<file path="src/rtl/coin_credit_encoder.sv">
// Vending machine front end: accumulates coin credit in nickels, presents it as
// a 4-bit display code, handles vend/cancel and pays change one nickel per cycle.
module coin_credit_encoder #(
    parameter int MAX_UNITS   = 12,
    parameter int PRICE_UNITS = 7
) (
    input  logic       clk,
    input  logic       reset,
    input  logic       coin_valid,
    input  logic [1:0] coin_type,
    input  logic       vend_req,
    input  logic       cancel,
    output logic       a3,
    output logic       a2,
    output logic       a1,
    output logic       a0,
    output logic       coin_reject,
    output logic       vend_ok,
    output logic       vend_deny,
    output logic       nickel_out,
    output logic       busy
);

    typedef enum logic [1:0] {
        ST_IDLE     = 2'b00,
        ST_CREDIT   = 2'b01,
        ST_DISPENSE = 2'b10,
        ST_RETURN   = 2'b11
    } state_t;

    localparam logic [4:0] MAX_C   = 5'(MAX_UNITS);
    localparam logic [3:0] PRICE_C = 4'(PRICE_UNITS);

    // Slugs carry no value; they are rejected separately by coin_is_legal.
    function automatic logic [4:0] coin_value(input logic [1:0] t);
        logic [4:0] v;
        case (t)
            2'b00:   v = 5'd1;
            2'b01:   v = 5'd2;
            2'b10:   v = 5'd5;
            default: v = 5'd0;
        endcase
        return v;
    endfunction

    function automatic logic coin_is_legal(input logic [1:0] t);
        return (t != 2'b11);
    endfunction

    state_t     state_r;
    state_t     state_next_s;
    logic [3:0] credit_r;
    logic [3:0] credit_next_s;
    logic [4:0] sum_s;
    logic       reject_r;
    logic       reject_next_s;
    logic       ok_r;
    logic       ok_next_s;
    logic       deny_r;
    logic       deny_next_s;
    logic       nickel_r;
    logic       nickel_next_s;
    logic       busy_r;
    logic       busy_next_s;

    // Next-state, next-credit and next-pulse computation.
    always_comb begin
        state_next_s  = state_r;
        credit_next_s = credit_r;
        reject_next_s = 1'b0;
        ok_next_s     = 1'b0;
        deny_next_s   = 1'b0;
        nickel_next_s = 1'b0;
        sum_s         = {1'b0, credit_r} + coin_value(coin_type);

        case (state_r)
            ST_IDLE, ST_CREDIT: begin
                if (cancel && (state_r == ST_CREDIT)) begin
                    // First nickel leaves in the same cycle RETURN is entered.
                    state_next_s  = ST_RETURN;
                    credit_next_s = credit_r - 4'd1;
                    nickel_next_s = 1'b1;
                    reject_next_s = coin_valid;
                end else if (vend_req) begin
                    if (credit_r >= PRICE_C) begin
                        state_next_s  = ST_DISPENSE;
                        credit_next_s = credit_r - PRICE_C;
                        ok_next_s     = 1'b1;
                    end else begin
                        deny_next_s = 1'b1;
                    end
                    reject_next_s = coin_valid;
                end else if (coin_valid) begin
                    if (coin_is_legal(coin_type) && (sum_s <= MAX_C)) begin
                        state_next_s  = ST_CREDIT;
                        credit_next_s = sum_s[3:0];
                    end else begin
                        reject_next_s = 1'b1;
                    end
                end else begin
                    state_next_s = state_r;
                end
            end
            ST_DISPENSE, ST_RETURN: begin
                reject_next_s = coin_valid;
                if (credit_r != 4'd0) begin
                    state_next_s  = ST_RETURN;
                    credit_next_s = credit_r - 4'd1;
                    nickel_next_s = 1'b1;
                end else begin
                    state_next_s = ST_IDLE;
                end
            end
            default: begin
                state_next_s  = ST_IDLE;
                credit_next_s = 4'd0;
            end
        endcase

        busy_next_s = (state_next_s == ST_DISPENSE) || (state_next_s == ST_RETURN);
    end

    // State, credit and output pulse registers.
    always_ff @(posedge clk or posedge reset) begin
        if (reset) begin
            state_r  <= ST_IDLE;
            credit_r <= 4'd0;
            reject_r <= 1'b0;
            ok_r     <= 1'b0;
            deny_r   <= 1'b0;
            nickel_r <= 1'b0;
            busy_r   <= 1'b0;
        end else begin
            state_r  <= state_next_s;
            credit_r <= credit_next_s;
            reject_r <= reject_next_s;
            ok_r     <= ok_next_s;
            deny_r   <= deny_next_s;
            nickel_r <= nickel_next_s;
            busy_r   <= busy_next_s;
        end
    end

    assign {a3, a2, a1, a0} = credit_r;
    assign coin_reject      = reject_r;
    assign vend_ok          = ok_r;
    assign vend_deny        = deny_r;
    assign nickel_out       = nickel_r;
    assign busy             = busy_r;

endmodule

</file>
<file path="config.mk">
export PLATFORM = ihp-sg13g2
export DESIGN_NAME = coin_credit_encoder
export DESIGN_NICKNAME = d
export VERILOG_FILES = /design/src/rtl/coin_credit_encoder.sv
export SDC_FILE = /design/constraint.sdc
export NUM_CORES = 1
export LEC_CHECK = 0
export ABC_AREA = 1
export BUFFER_PORTS_ARGS = -buffer_cell sg13g2_buf_4
export CORE_AREA = 20 20 83 86
export DETAILED_ROUTE_END_ITERATION = 6
export DIE_AREA = 0 0 103 106
export GPL_ROUTABILITY_DRIVEN = 0
export SYNTH_ARGS = -nofsm -noshare
export SYNTH_HDL_FRONTEND = slang
export SYNTH_SLANG_ARGS = --single-unit
</file>
<file path="constraint.sdc">
create_clock -name clk -period 2.2 [get_ports clk]
set_clock_uncertainty 0.1 [all_clocks]
set_input_delay 0.11 -clock clk [delete_from_list [all_inputs] [get_ports clk]]
set_output_delay 0.11 -clock clk [all_outputs]
set_load 0.01 [all_outputs]
</file>
==> results.py, run 1 <==
metrics = {
    "pwr": {
        "switchingPower_mw": 0.308,
        "p_sw_share_pct": 36.0,
        "power_mw": 0.854,
        "powerDensity_nw_per_um2": 525,
        "p_leak_nw": 140,
        "clkPwrFrac_pct": 7.4,
        "vdd_drop_max_mv": 10.5,
        "power_frac_comb_pct": 47.7,
        "p_int_mw": 0.547,
        "seqPwrFrac_pct": 44.9,
    },
    "critical_path": {
        "ff2ff_setup_slack_ns": 0.92,
        "arrival_ns": 1.23,
        "cp_data_required_time_ns": 2.15,
        "r2r-start": "credit_r[0]",
        "r2r-end": "credit_r[0]",
        "start_kind": "register",
        "crit_type": "register to register",
        "slowest_delay_ns": 0.31,
        "critPathMostFrequentCell": "nand2_2",
        "crit_fanout": 8,
        "reg2reg_depth": 12,
        "path_buf_inv": 1,
        "cp_cell_sequence": "inv_4 -> nand2_2 -> nand3_1 -> nand2_2 -> nand2_2 -> nor2_2 -> nand2_2 -> nand3_1 -> nand2_2 -> nand2_2 -> nand2_1 -> nand2_1",
        "path_delay_family": "simple AND/OR/NAND/NOR gates",
        "cp.depth": 12,
        "slowest_stage": "dfrbpq_1",
        "end_kind": "register",
    },
    "grt": {
        "grt_pass1_vias": 771,
        "antenna_found_initial": 0,
        "grt_pass1_wl_um": 4440,
        "grt_usage_pct": 3.61,
        "grt_max_degree": 9,
        "gr-total-overflow": 0,
    },
    "synthesis": {
        "yosysWarningCount": 1,
        "synth_top_cell_by_area": "dfrbpq_1",
        "synth.area.top_cells": "dfrbpq_1, nand2_1, nand2_2",
        "syn_inst": 110,
        "syn_nets": 117,
        "synth_cell_type_count": 18,
        "netlist_area_um2": 1360,
        "ys_seq_area_share_pct": 36.1,
        "ys_ff_latch": 10,
        "yosysTopAreaCellShare_pct": 36.1,
        "syn_avg_cell_area_um2": 12.3,
    },
    "detailed_routing": {
        "ant_nets": 0,
        "drc": 0,
        "wirelength_um": 2400,
        "viasPerCell": 5.31,
        "first_pass_iters": 4,
        "wire_per_inst_um": 18.5,
        "drtIter0Drc": 56,
        "num_vias": 690,
    },
    "finish": {
        "layout_common_cells": "nand2_1, buf_4, nand3_1",
        "final_nets": 139,
        "drive_gt1_share_pct": 31.5,
        "mostFrequentLayoutCell": "nand2_1",
        "antennaDiodeCount": 0,
        "final_cells": 130,
        "synthToLayoutAreaGrowth_pct": 19.8,
        "final_core_util_pct": 43.1,
    },
    "timing": {
        "fanout_violations": 0,
        "rsz0062_at_grt": "false",
        "fmax_ghz": 0.781,
        "fin_crit_ns": 1.28,
        "finalSetupTns_ns": 0,
        "whs_ns": 0.0809,
        "setup_violations": 0,
        "hold_viol_final": 0,
        "tightest_slew_ns": 0.198,
        "period_share_pct": 58.2,
        "slew_viol_final": 0,
        "max_slew_margin_pct": 92.1,
    },
    "cts": {
        "cts_setup_buffers": 0,
        "insertion_delay_ns": 0.16,
        "clkSlewWorstSetupHoldPaths_ns": 0.06,
        "clockBufferDepth": 2,
        "root_buffer": "buf_2",
        "numClockSinks": 10,
        "h-tree-depth": 1,
        "cts_tree": "built",
        "cts_buffers": 3,
    },
    "min_path": {
        "min_path_type": "input port to register",
        "hold_start": "cancel",
        "holdPathEnd": "nickel_out",
        "hold_path_depth": 3,
    },
    "run_status": {
        "outcome": "finished, final reports clean",
    },
    "placed_design": {
        "dpl.hpwl_um": 2020,
        "post-place-cells": 126,
        "port_buffers": 15,
    },
    "die": {
        "die_w_um": 103,
        "rows": 16,
        "initial_core_util_pct": 36.0,
        "ios": 16,
        "core_um2": 3770,
        "fp.dieH_um": 106,
        "tap_cells": 0,
        "dieArea_um2": 10900,
    },
    "job": {
        "drv_cap": 0,
    },
}
sequential cells by signal, summed over array words and instances (netlist names):
| name | count |
|---|---|
| credit_r | 4 |
| state_r | 2 |
| coin_reject | 1 |
| nickel_out | 1 |
| vend_deny | 1 |
| vend_ok | 1 |
Yosys cell counts, drive strengths merged:
cell and count:
a21oi 7, o21ai 2, nor2 15, nor2b 2, nor3 1, and3 1
xnor2 2, nand3 14, a21o 1, xor2 1, dfrbpq 10, inv 16
nand2 38
power by group through the flow:
stage	Combinational [mW]	Sequential, mW	Clock [mW]
floorplan	0.283	0.385	0
global placement	0.407	0.387	0
detailed placement	0.410	0.389	0
CTS	0.414	0.384	0.0671
global route	0.471	0.391	0.0728
finish	0.407	0.384	0.0635
repair_timing:
action | in CTS | in global routing
hold buffers | 1 | 0
gates resized for setup | 0 | 0
hold endpoints to repair | 1 | 0
worst reg2reg max path, delay by kind of cell, from the launching register on:
family / cells / stage delay (ns)
buffers and inverters: 1 / 0.06
DFF: 1 / 0.31
and+or+nand+nor: 11 / 0.70
cell type report:
class                   count  area [um^2]
fillers                   252         2150
inverters                  16         99.8
flip-flops and latches     10          490
clock buffers               3         27.2
repair buffers             17          241
multi-input cells          84          767
worst max path at each step:
stage,startpoint,to,slack [ns]
6_report,credit_r[0],credit_r[0],0.92
5_1_grt,credit_r[0],credit_r[1],0.77
4_1_cts,credit_r[0],credit_r[0],0.90
3_5_place_dp,credit_r[0],credit_r[2],0.92
3_3_place_gp,credit_r[0],credit_r[0],0.94
2_1_floorplan,credit_r[0],credit_r[0],1.05
layer usage:
layer | global-route usage, % | wire length (um)
Metal2 | 9.38 | 1330
Metal3 | 5.63 | 1050
Metal4 | 0 | 17
Metal5 | 0 | 0
kinds of logic (layout without fill, tap and decap cells):
| kind of cell | after synthesis | in the layout | share of synthesized area (%) |
|---|---|---|---|
| xor+xnor | 3 | 3 | 3.21 |
| simple gates | 71 | 71 | 46.0 |
| compound gates | 10 | 10 | 7.35 |
| flops | 10 | 10 | 36.1 |
| buf+inv | 16 | 36 | 7.35 |
metrics by stage:
stage	setup WS, ns	cell area, um^2
after detailed placement	0.923	1580
after global routing	0.768	1630
after CTS	0.901	1630
after floorplan	1.05	1360
final	0.920	1630
after global placement	0.940	1580
Power figures use the tool's default switching activity.
==> run 2: changes to the inputs <==
--- a/config.mk
+++ b/config.mk
@@ -5,7 +5,7 @@
 export SDC_FILE = /design/constraint.sdc
 export NUM_CORES = 1
 export LEC_CHECK = 0
-export ABC_AREA = 1
+export ABC_AREA = 0
 export BUFFER_PORTS_ARGS = -buffer_cell sg13g2_buf_4
 export CORE_AREA = 20 20 83 86
 export DETAILED_ROUTE_END_ITERATION = 6
==> constraint.sdc (replaced) <==
create_clock -name clk -period 1.2 [get_ports clk]
set_clock_uncertainty 0.1 [all_clocks]
set_input_delay 0.06 -clock clk [delete_from_list [all_inputs] [get_ports clk]]
set_output_delay 0.06 -clock clk [all_outputs]
set_load 0.01 [all_outputs]
==> run 2 against run 1 <==
Net effect:
- non-clock buffer count up 10
- register-to-register slack worse by 0.86 ns
- sequential power up 81%
- first-iteration DRC count up 1.8%
- die area unchanged
- flip-flop and latch count unchanged
- sequential share of layout area up 4.6 points
- critical path depth down 7
- hold slack worse by 0.018 ns
- combinational power up 49%
- clock power up 76%
- highest routed layer unchanged
==> results.py, run 2 <==
metrics = {
    "cts": {
        "h-tree-depth": 1,
        "numClockSinks": 10,
        "cts_tree": "built",
        "cts_buffers": 3,
        "root_buffer": "buf_2",
        "clkSlewWorstSetupHoldPaths_ns": 0.05,
        "insertion_delay_ns": 0.16,
        "clockBufferDepth": 2,
    },
    "critical_path": {
        "arrival_ns": 1.08,
        "cp_cell_sequence": "o21ai_1 -> and4_1 -> o21ai_1 -> a21oi_1 -> xor2_1",
        "path_delay_family": "compound AO/OA/AOI/OAI gates",
        "critPathMostFrequentCell": "o21ai_1",
        "cp.depth": 5,
        "path_buf_inv": 0,
        "start_kind": "register",
        "crit_fanout": 5,
        "reg2reg_depth": 5,
        "crit_type": "register to register",
        "end_kind": "register",
        "slowest_delay_ns": 0.21,
        "cp_data_required_time_ns": 1.14,
        "slowest_stage": "dfrbpq_2",
    },
    "detailed_routing": {
        "drc": 0,
        "viasPerCell": 5.82,
        "drtIter0Drc": 57,
        "wl_metal2_um": 1110,
        "wire_per_inst_um": 22.8,
        "first_pass_iters": 4,
        "ant_nets": 0,
        "wl_metal4_um": 60,
        "wirelength_um": 2210,
        "num_vias": 565,
        "wl_metal3_um": 1040,
    },
    "placed_design": {
        "port_buffers": 15,
        "dpl_cell_area_um2": 1320,
        "dpl.hpwl_um": 1710,
    },
    "die": {
        "core_um2": 3770,
        "tap_cells": 0,
        "rows": 16,
        "fp.dieH_um": 106,
        "dieArea_um2": 10900,
        "ios": 16,
        "die_w_um": 103,
        "initial_core_util_pct": 28.9,
    },
    "finish": {
        "synthToLayoutAreaGrowth_pct": 30.8,
        "design_area_um2": 1430,
        "layout_common_cells": "buf_4, buf_1, o21ai_1, a21oi_1, dfrbpq_1",
        "largest_reg_flops": 4,
        "final_nets": 106,
        "mostFrequentLayoutCell": "buf_4",
        "antennaDiodeCount": 0,
        "regMostFlops": "credit_r",
        "final_core_util_pct": 37.8,
        "reg_top3": "credit_r (4), state_r (2)",
        "drive_gt1_share_pct": 26.8,
    },
    "min_path": {
        "min_path_type": "input port to register",
        "hold_path_depth": 3,
    },
    "run_status": {
        "outcome": "finished, final reports clean",
    },
    "timing": {
        "setup_violations": 0,
        "fmax_ghz": 0.878,
        "period_share_pct": 94.9,
        "slew_viol_final": 0,
        "max_slew_margin_pct": 90.5,
        "tightest_slew_ns": 0.237,
        "fin_crit_ns": 1.14,
        "hold_viol_final": 0,
        "fanout_violations": 0,
    },
    "synthesis": {
        "synth_top_cell_by_area": "dfrbpq_1",
        "yosysTopAreaCellShare_pct": 44.9,
        "synth_cell_type_count": 23,
        "ys_seq_area_share_pct": 44.9,
        "netlist_area_um2": 1090,
        "synth.area.top_cells": "dfrbpq_1, a21oi_1, o21ai_1",
        "yosysWarningCount": 1,
        "synthFlopType": "dfrbpq_1",
        "ys_top_cells_by_count": "dfrbpq_1, a21oi_1, o21ai_1",
        "syn_nets": 77,
        "syn_inst": 70,
        "ys_ff_latch": 10,
        "syn_avg_cell_area_um2": 15.6,
        "yosysMostFrequentCell": "dfrbpq_1",
    },
    "pwr": {
        "powerDensity_nw_per_um2": 991,
        "vdd_drop_max_mv": 4.27,
        "p_leak_nw": 153,
    },
    "grt": {
        "grt_max_degree": 9,
        "antenna_found_initial": 0,
        "grt_pass1_vias": 593,
        "grt_pass1_wl_um": 3560,
        "gr-total-overflow": 0,
        "grt_usage_pct": 3.05,
    },
    "job": {
        "drv_cap": 0,
    },
}
run 2: cell count changes after synthesis, moves of 3 or more:
cell     change
nor2_2       -6
nand4_1      +3
nand3_1     -13
nand2_1     -20
nand2_2     -12
inv_1       -10
nor3_1       +3
and2_1       +3
o21ai_1      +5
nor2_1       -3
run 2: final timing paths:
kind	endpoint	from	slack [ns]
worst max-delay path	credit_r[0]	credit_r[3]	0.06
worst min-delay path	credit_r[0]	coin_type[0]	0.06
worst max register to register	credit_r[0]	credit_r[3]	0.06
worst min register to register	credit_r[3]	credit_r[3]	0.21
max in group asynchronous	credit_r[2]	reset	0.68
min in group asynchronous	credit_r[3]	reset	0.12
run 2: worst reg2reg max path, stage by stage, from the launching register on:
cell      delay (ns)
dfrbpq_2        0.21
o21ai_1         0.12
and4_1          0.20
o21ai_1         0.14
a21oi_1         0.13
xor2_1          0.12
run 2: layer usage:
| layer | part of all wire, % | global-route usage [%] |
|---|---|---|
| Metal5 | 0 | 0 |
| Metal4 | 2.7 | 0 |
| Metal3 | 47 | 4.94 |
| Metal2 | 50 | 7.68 |
run 2: per-stage QoR:
step | TNS [ns] | setup slack (ns) | power (mW) | std cells | hold slack (ns)
after CTS | 0 | 0.0287 | 1.38 | 96 | 0.0563
after detailed placement | 0 | 0.0510 | 1.26 | 91 | 0.119
final | 0 | 0.0608 | 1.41 | 97 | 0.0625
after global placement | 0 | 0.0794 | 1.26 | 91 | 0.117
after floorplan | 0 | 0.0850 | 1.05 | 70 | 0.0465
after global routing | -0.0517 | -0.0425 | 1.52 | 97 | 0.0655
run 2: area by class of cell:
type | count | area, um^2
Sequential cell | 10 | 495
Inverter | 3 | 16.3
Clock buffer | 3 | 27.2
Fill cell | 254 | 2350
Timing Repair Buffer | 27 | 337
Multi-Input combinational cell | 54 | 550
run 2: timing repair:
item | 4_1_cts | 5_1_grt
hold endpoints to repair | 4 | 0
hold buffers | 2 | 0
setup buffers | 0 | 1
setup endpoints to repair | 0 | 4
resized for setup | 0 | 7
run 2: cells by family after synthesis:
family,share of synthesized area (%)
and+or+nand+nor,25.5
AOI/OAI and AO/OA,16.3
DFF,44.9
buffers and inverters,6.32
xor gates and xnor gates,5.32
muxes,1.66
run 2: power breakdown:
group          total, mW  switching (mW)  internal (mW)
Combinational      0.607           0.291          0.317
Clock              0.112          0.0622         0.0496
Sequential         0.694          0.0734          0.620
==> run 3: changes to the inputs <==
--- a/config.mk
+++ b/config.mk
@@ -5,7 +5,7 @@
 export SDC_FILE = /design/constraint.sdc
 export NUM_CORES = 1
 export LEC_CHECK = 0
-export ABC_AREA = 0
+export ABC_AREA = 1
 export BUFFER_PORTS_ARGS = -buffer_cell sg13g2_buf_4
 export CORE_AREA = 20 20 83 86
 export DETAILED_ROUTE_END_ITERATION = 6
==> run 3 against run 2 <==
Net effect:
- clock power up 4%
- wire length up 17%
- setup slack worse by 0.047 ns
- sequential share of layout area down 5.8 points
- sequential power down 0.9%
- hold slack worse by 0.032 ns
- via count up 34%
- flip-flop and latch count unchanged
- combinational power up 44%
- core utilization up 7.5 points
- highest routed layer unchanged
==> results.py, run 3 (synthesis gave the netlist of run 1 again) <==
metrics = {
    "run_status": {
        "outcome": "finished, final reports clean",
    },
    "critical_path": {
        "cp_data_required_time_ns": 1.15,
        "crit_fanout": 7,
        "arrival_ns": 1.13,
        "reg2reg_depth": 9,
        "cp_cell_sequence": "buf_1 -> nor2_2 -> nand2_1 -> inv_1 -> and3_1 -> nor2_2 -> nand2_2 -> nand2_1 -> nand2_1",
        "crit_type": "register to register",
        "start_kind": "register",
        "critPathMostFrequentCell": "nand2_1",
        "slowest_delay_ns": 0.24,
        "slowest_stage": "dfrbpq_2",
        "end_kind": "register",
    },
    "detailed_routing": {
        "first_pass_iters": 4,
        "wire_per_inst_um": 18.5,
        "drc": 0,
        "viasPerCell": 5.45,
        "wirelength_um": 2580,
        "ant_nets": 0,
        "num_vias": 757,
        "drtIter0Drc": 72,
    },
    "placed_design": {
        "post-place-ws_ns": -0.0210,
        "post-place-cells": 132,
        "dpl.hpwl_um": 2070,
        "port_buffers": 15,
    },
    "die": {
        "initial_core_util_pct": 36.0,
        "dieArea_um2": 10900,
        "ios": 16,
        "core_um2": 3770,
        "rows": 16,
        "die_w_um": 103,
        "tap_cells": 0,
        "fp.dieH_um": 106,
    },
    "finish": {
        "layout_common_cells": "nand2_1, buf_4, nand3_1, nand2_2, inv_1",
        "final_cells": 139,
        "drive_gt1_share_pct": 35.3,
        "regArea_um2": 495,
        "antennaDiodeCount": 0,
        "reg_top3": "credit_r (4), state_r (2)",
        "synthToLayoutAreaGrowth_pct": 26.1,
        "regMostFlops": "credit_r",
        "n_fill_cell": 240,
        "mostFrequentLayoutCell": "nand2_1",
        "largest_reg_flops": 4,
        "final_nets": 148,
        "multi_input_area_um2": 778,
    },
    "timing": {
        "fanout_violations": 0,
        "setup_slack_ns": 0.0141,
        "hold_viol_final": 0,
        "max_slew_margin_pct": 90.9,
        "tightest_slew_ns": 0.228,
        "setup_violations": 0,
        "period_share_pct": 98.8,
        "rsz0062_at_grt": "true",
        "slew_viol_final": 0,
        "fin_crit_ns": 1.19,
        "fmax_ghz": 0.843,
    },
    "cts": {
        "cts_tree": "built",
        "clkSlewWorstSetupHoldPaths_ns": 0.06,
        "cts_buffers": 3,
        "insertion_delay_ns": 0.16,
        "h-tree-depth": 1,
        "numClockSinks": 10,
        "clockBufferDepth": 2,
        "root_buffer": "buf_2",
    },
    "pwr": {
        "vdd_drop_max_mv": 10.6,
        "p_leak_nw": 138,
        "powerDensity_nw_per_um2": 980,
    },
    "grt": {
        "grt_pass1_wl_um": 4460,
        "gr-total-overflow": 0,
        "grt_pass1_vias": 788,
        "antenna_found_initial": 0,
        "grt_max_degree": 9,
        "grt_usage_pct": 3.63,
    },
    "job": {
        "drv_cap": 0,
    },
    "min_path": {
        "min_path_type": "input port to async pin",
    },
}
==> run 3: cell types whose count changed in the layout (fill, tap and decap cells not counted), sizes merged, moves of 2 or more <==
cell    before  now
inv          3   16
nor2         6   15
o21ai        7    2
nand2b       2    0
xor2         3    1
nand4        3    0
nand2        6   38
nor3         3    1
and2         3    0
nor4         2    0
nand3        1   14
==> run 3: critical path: cells and delay by family (launching register included) <==
| kind | cells | cell delay [ns] |
|---|---|---|
| flip-flops | 1 | 0.24 |
| buffers and inverters | 2 | 0.15 |
| AND/OR/NAND/NOR | 7 | 0.60 |
==> run 3: stage by stage <==
stage / hold slack (ns) / cell area (um^2) / total power, mW / utilization [%] / TNS, ns
after CTS: 0.0246 / 1670 / 1.63 / 44.3 / 0
final: 0.0301 / 1710 / 1.68 / 45.3 / 0
after detailed placement: 0.119 / 1630 / 1.51 / 43.1 / -0.0680
after global placement: 0.114 / 1630 / 1.50 / 43.1 / 0
after global routing: 0.0230 / 1710 / 1.81 / 45.3 / -0.391
after floorplan: 0.0394 / 1360 / 1.22 / - / 0
==> run 3: per-layer routing <==
layer	wire, um	share of wire [%]	track usage, %
Metal4	70	2.7	0
Metal5	0	0	0
Metal2	1390	54	9.66
Metal3	1120	43	5.50
==> run 3: layout make-up <==
class	count	share of cell area [%]
Multi-Input combinational cell	84	45.5
Timing Repair Buffer	26	17.9
Inverter	16	6.04
Clock buffer	3	1.59
Sequential cell	10	29.0
==> run 3: power breakdown <==
group / internal, mW / switching (mW)
combinational: 0.397 / 0.476
clock: 0.0497 / 0.0659
sequential: 0.614 / 0.0747
total: 1.06 / 0.616
==> run 3: path summary, 6_finish.rpt <==
kind / startpoint / slack [ns] / to
hold reg to reg: state_r[1] / 0.26 / nickel_out
setup / recovery: credit_r[0] / 0.01 / credit_r[2]
max in group asynchronous: reset / 0.67 / coin_reject
min in group clk: cancel / 0.03 / nickel_out
hold / removal: reset / 0.03 / credit_r[0]
setup reg to reg: credit_r[0] / 0.01 / credit_r[2]
==> run 3: timing repair <==
item                                    in CTS  in global routing
setup buffers                                0                  3
resized for setup                            2                  6
hold buffers                                 1                  0
endpoints found under the hold margin        1                  0
pin swaps                                    0                  3
endpoints found under the setup margin       6                  6
cloned                                       0                  0
